### src/rtl/alu_arbiter.sv
// Round-robin arbiter/sequencer sharing one registered ALU between NUM_REQ requesters.
// Optional feature macro: ALU_ARB_DIVZERO_EN (divide-by-zero answered locally with an error).
module alu_arbiter #(
    parameter int NUM_REQ    = 4,
    parameter int DATA_WIDTH = 8,
    parameter int FUNC_WIDTH = 4
) (
    input  logic                             CLK,
    input  logic                             RST,
    input  logic [NUM_REQ-1:0]               REQ_VALID,
    output logic [NUM_REQ-1:0]               REQ_READY,
    input  logic [NUM_REQ*FUNC_WIDTH-1:0]    REQ_FUN,
    input  logic [NUM_REQ*DATA_WIDTH-1:0]    REQ_A,
    input  logic [NUM_REQ*DATA_WIDTH-1:0]    REQ_B,
    output logic [NUM_REQ-1:0]               RSP_VALID,
    input  logic [NUM_REQ-1:0]               RSP_READY,
    output logic [DATA_WIDTH-1:0]            RSP_DATA,
    output logic                             RSP_ERR,
    output logic                             ALU_EN,
    output logic [FUNC_WIDTH-1:0]            ALU_FUN,
    output logic [DATA_WIDTH-1:0]            ALU_A,
    output logic [DATA_WIDTH-1:0]            ALU_B,
    input  logic [DATA_WIDTH-1:0]            ALU_OUT,
    input  logic                             ALU_OUT_VALID,
    output logic                             BUSY
);

    localparam int PTR_W = (NUM_REQ > 1) ? $clog2(NUM_REQ) : 1;

    typedef enum logic [1:0] {IDLE, ISSUE, WAIT, RESP} state_t;

    state_t                  state_q, state_d;
    logic [PTR_W-1:0]        grant_q, grant_d;
    logic [FUNC_WIDTH-1:0]   aluFun_q, aluFun_d;
    logic [DATA_WIDTH-1:0]   aluA_q, aluA_d;
    logic [DATA_WIDTH-1:0]   aluB_q, aluB_d;
    logic [DATA_WIDTH-1:0]   rspData_q, rspData_d;

    logic [PTR_W-1:0]        winner;
    logic                    found;
    logic                    accept;
    logic                    divZero;
    logic [FUNC_WIDTH-1:0]   selFun;
    logic [DATA_WIDTH-1:0]   selA;
    logic [DATA_WIDTH-1:0]   selB;

`ifdef ALU_ARB_DIVZERO_EN
    localparam logic [FUNC_WIDTH-1:0] FUN_DIV = FUNC_WIDTH'(3);
    logic rspErr_q, rspErr_d;
`endif

    // Search starts one past the last grant, so a persistent requester waits at most NUM_REQ-1 grants.
    always_comb begin
        found  = 1'b0;
        winner = grant_q;
        for (int off = 1; off <= NUM_REQ; off++) begin
            if (!found && REQ_VALID[(int'(grant_q) + off) % NUM_REQ]) begin
                found  = 1'b1;
                winner = PTR_W'((int'(grant_q) + off) % NUM_REQ);
            end
        end
    end

    assign selFun = REQ_FUN[winner*FUNC_WIDTH +: FUNC_WIDTH];
    assign selA   = REQ_A[winner*DATA_WIDTH +: DATA_WIDTH];
    assign selB   = REQ_B[winner*DATA_WIDTH +: DATA_WIDTH];
    assign accept = (state_q == IDLE) && found;

    always_comb begin
        REQ_READY = '0;
        if (accept) begin
            REQ_READY[winner] = 1'b1;
        end
    end

`ifdef ALU_ARB_DIVZERO_EN
    assign divZero = (selFun == FUN_DIV) && (selB == '0);
`else
    assign divZero = 1'b0;
`endif

    always_comb begin
        state_d   = state_q;
        grant_d   = grant_q;
        aluFun_d  = aluFun_q;
        aluA_d    = aluA_q;
        aluB_d    = aluB_q;
        rspData_d = rspData_q;
`ifdef ALU_ARB_DIVZERO_EN
        rspErr_d  = rspErr_q;
`endif
        case (state_q)
            IDLE: begin
                if (accept) begin
                    grant_d = winner;
                    if (divZero) begin
                        // Never reaches the ALU; the operand registers keep the previous operation.
                        state_d   = RESP;
                        rspData_d = '1;
`ifdef ALU_ARB_DIVZERO_EN
                        rspErr_d  = 1'b1;
`endif
                    end else begin
                        state_d  = ISSUE;
                        aluFun_d = selFun;
                        aluA_d   = selA;
                        aluB_d   = selB;
`ifdef ALU_ARB_DIVZERO_EN
                        rspErr_d = 1'b0;
`endif
                    end
                end
            end
            ISSUE: begin
                state_d = WAIT;
            end
            WAIT: begin
                if (ALU_OUT_VALID) begin
                    state_d   = RESP;
                    rspData_d = ALU_OUT;
                end
            end
            RESP: begin
                if (RSP_READY[grant_q]) begin
                    state_d = IDLE;
                end
            end
            default: begin
                state_d = IDLE;
            end
        endcase
    end

    always_ff @(posedge CLK) begin
        if (RST) begin
            state_q   <= IDLE;
            grant_q   <= PTR_W'(NUM_REQ - 1);
            aluFun_q  <= '0;
            aluA_q    <= '0;
            aluB_q    <= '0;
            rspData_q <= '0;
`ifdef ALU_ARB_DIVZERO_EN
            rspErr_q  <= 1'b0;
`endif
        end else begin
            state_q   <= state_d;
            grant_q   <= grant_d;
            aluFun_q  <= aluFun_d;
            aluA_q    <= aluA_d;
            aluB_q    <= aluB_d;
            rspData_q <= rspData_d;
`ifdef ALU_ARB_DIVZERO_EN
            rspErr_q  <= rspErr_d;
`endif
        end
    end

    always_comb begin
        RSP_VALID = '0;
        if (state_q == RESP) begin
            RSP_VALID[grant_q] = 1'b1;
        end
    end

    assign ALU_EN   = (state_q == ISSUE);
    assign ALU_FUN  = aluFun_q;
    assign ALU_A    = aluA_q;
    assign ALU_B    = aluB_q;
    assign RSP_DATA = rspData_q;
    assign BUSY     = (state_q != IDLE);

`ifdef ALU_ARB_DIVZERO_EN
    assign RSP_ERR = rspErr_q;
`else
    assign RSP_ERR = 1'b0;
`endif

endmodule
### config.mk
export PLATFORM = asap7
export DESIGN_NAME = alu_arbiter
export DESIGN_NICKNAME = d
export VERILOG_FILES = /design/src/rtl/alu_arbiter.sv
export SDC_FILE = /design/constraint.sdc
export NUM_CORES = 1
export LEC_CHECK = 0
export ABC_AREA = 1
export BUFFER_PORTS_ARGS = -buffer_cell BUFx2_ASAP7_75t_R
export CORE_MARGIN = 1.5
export CORE_UTILIZATION = 30
export CORNER = WC
export DETAILED_ROUTE_END_ITERATION = 10
export GPL_ROUTABILITY_DRIVEN = 0
export PLACE_DENSITY = 0.53
export SYNTH_ARGS = -nofsm -noshare
export SYNTH_HDL_FRONTEND = slang
export SYNTH_SLANG_ARGS = --single-unit
### constraint.sdc
# times in ps, capacitances in fF
create_clock -name CLK -period 820 [get_ports CLK]
set_clock_uncertainty 5 [all_clocks]
set_input_delay 41 -clock CLK [delete_from_list [all_inputs] [get_ports CLK]]
set_output_delay 41 -clock CLK [all_outputs]
set_load 10 [all_outputs]
==> run metrics <==
post-DP HPWL=1.04 mm; DP Cell Count=600; die width=~15 um; All-Layer GR Usage=under 10%; CTS buffer count=5; number of global-route vias before repair=3674; final instance area=56.8 sq um; Post-Syn Nets=501; maximum vdd drop=approximately 3.4 mV; Mapped Area=45.9 sq um; final std cells w/o fill=a little over 600; first-pass GRT wire length=approximately 1.9 mm; average wire per standard cell=2.08 um; overall power=0.491 mW; fraction of layout cells with a size suffix above 1=between 30 and 40%; Nets=616; Tightest Hold Check Type=input port to register; Hold Path End=ALU_B[7]; clock latency on the worst-skew pair=80 ps; Reg clk slew, reported paths=~34 ps; Post-DP Area=56.0 sq um; Critical R2R Launch=grant_q[0]; post_cts resized=0; post-cts hold buffer count=0; min-delay src=REQ_B[7]; Min Clock Period, post-route=743 ps; Syn. warnings=1; Starting Density=30.7%; Crit Reg-Reg Endpoint=ALU_A[6]; PortBufs=between 100 and 150; Post-synth ARST share=0%; #FFs+latches synth=32; via count=3858; fmax=1350 MHz; Static Leakage=slightly below 600 nW; Max Cap Viol=0; most common cell after layout, fill and taps aside=BUFx2; Synth Instances=402; Die H=15.4 um; DRT iter0 DRCs=99; post-synthesis cell type count=24; final worst slack=76.8 ps; Worst EP arrival=697 ps; DRC=0; RSZ-0062 raised after global routing=no; Clock Root Buffer=BUFx4; Setup Fix Bufs, Post-CTS=0; Routed Antenna Nets=0; Slew HR=22.9%; n_diodes=0; Power Density=8640 nW/um^2; Hold Fails Final Rpt=0; period utilisation layout=between 90% and 100%; vias per cell=6.35; Crit. End Element=output pin; Post-synth top flop=DFFHQNx1; crit path launch type=register; Slew @ Worst Pin=247 ps; Setup-failing EPs final=0; routed wire length=1.26 mm; R2R depth=10; Pre-antenna DRT Iters=2; post-synthesis sequential area ratio=about a fifth; worst slack, placed=between 150 and 200 ps; Slew Limit Fails=0; Max clock buf depth=2; Worst Hold Depth=5; num rows=45; Die Area=236 sq um; IO Pins=138; critical path type=register to output pin; reg2reg setup slack=~140 ps; CTS tree=done; Hold Slack=8.58 ps; Setup TNS=0 ps; post-synthesis area per instance=0.114 sq um; status=finished clean; CTS HTree Levels=2; final core utilization=38.0%; CTS Sinks=32; CP Max Fanout=19; CORE AREA=150 sq um; most frequent cells in the layout=BUFx2, INVx1, OAI21x1, AOI21x1, NOR2x1; WP data required=774 ps; Area Growth Syn to Fin=23.9%; total global routing overflow=0; largest net degree at the start of global routing=35
## layer usage
metal,routed length [um],GRT usage [%],vias up
M7,0,0,-
M6,0,0,0
M5,85,2.87,0
M4,153,3.90,84
M3,545,11.7,246
M2,479,13.5,1979
M1,-,-,1549
## critical path, stage by stage (launching register included)
cell      delay, ps
DFFHQNx1        113
BUFx3            80
XNOR2x2          81
INVx2            24
NOR2x1           27
NOR2x2           38
NAND3x2          25
NAND2x2          67
INVx2            66
NOR2x1           27
BUFx2            62
## sequential cells by signal, summed over array words and instances (netlist names)
signal and flops:
ALU_A 8, ALU_B 8, ALU_FUN 4, RSP_DATA 8
grant_q 2, state_q 2
## worst max path at each step
stage | from | endpoint
after floorplan | grant_q[0] | REQ_READY[2]
after global placement | grant_q[0] | ALU_FUN[3]
after detailed placement | grant_q[0] | ALU_FUN[3]
after CTS | grant_q[0] | REQ_READY[0]
after global routing | grant_q[0] | REQ_READY[2]
final | grant_q[0] | REQ_READY[0]
## cell type report
class	instances	area [sq um]
fill	745	92.8
multi-input combinational	272	30.7
timing repair buffer	145	10.6
sequential	32	9.33
inverter	60	2.65
tap	90	2.62
clock buffer	7	0.787
clock inverter	1	0.0729
tie	1	0.0437
## logic make-up after synthesis
| kind of cell | after synthesis | share of synthesized area [%] |
|---|---|---|
| AND/OR/NAND/NOR | 127 | 31.1 |
| other | 1 | 0.0954 |
| XOR/XNOR | 1 | 0.350 |
| buffers and inverters | 97 | 12.7 |
| flip-flops | 32 | 20.3 |
| AO/OA/AOI/OAI | 144 | 35.5 |
## power by group
group	internal, mW	switching, mW	total [mW]	leakage (nW)
combinational	0.118	0.275	0.393	480
clock	0.0139	0.0133	0.0272	14.5
sequential	0.0614	0.00890	0.0704	89.9
## cell usage after synthesis, drive strengths merged, types with 7 or more instances
library cell	count	area share [%]
NAND3	35	13
OAI21	54	14
NOR2	42	8.3
INV	60	5.8
OA21	7	1.6
BUF	37	6.9
AO21	19	3.6
OA211	11	2.8
OR4	8	1.8
DFFHQN	32	20
AOI21	51	13
NAND2	32	6.6
Note: power is estimated with default switching activity, not from simulation.
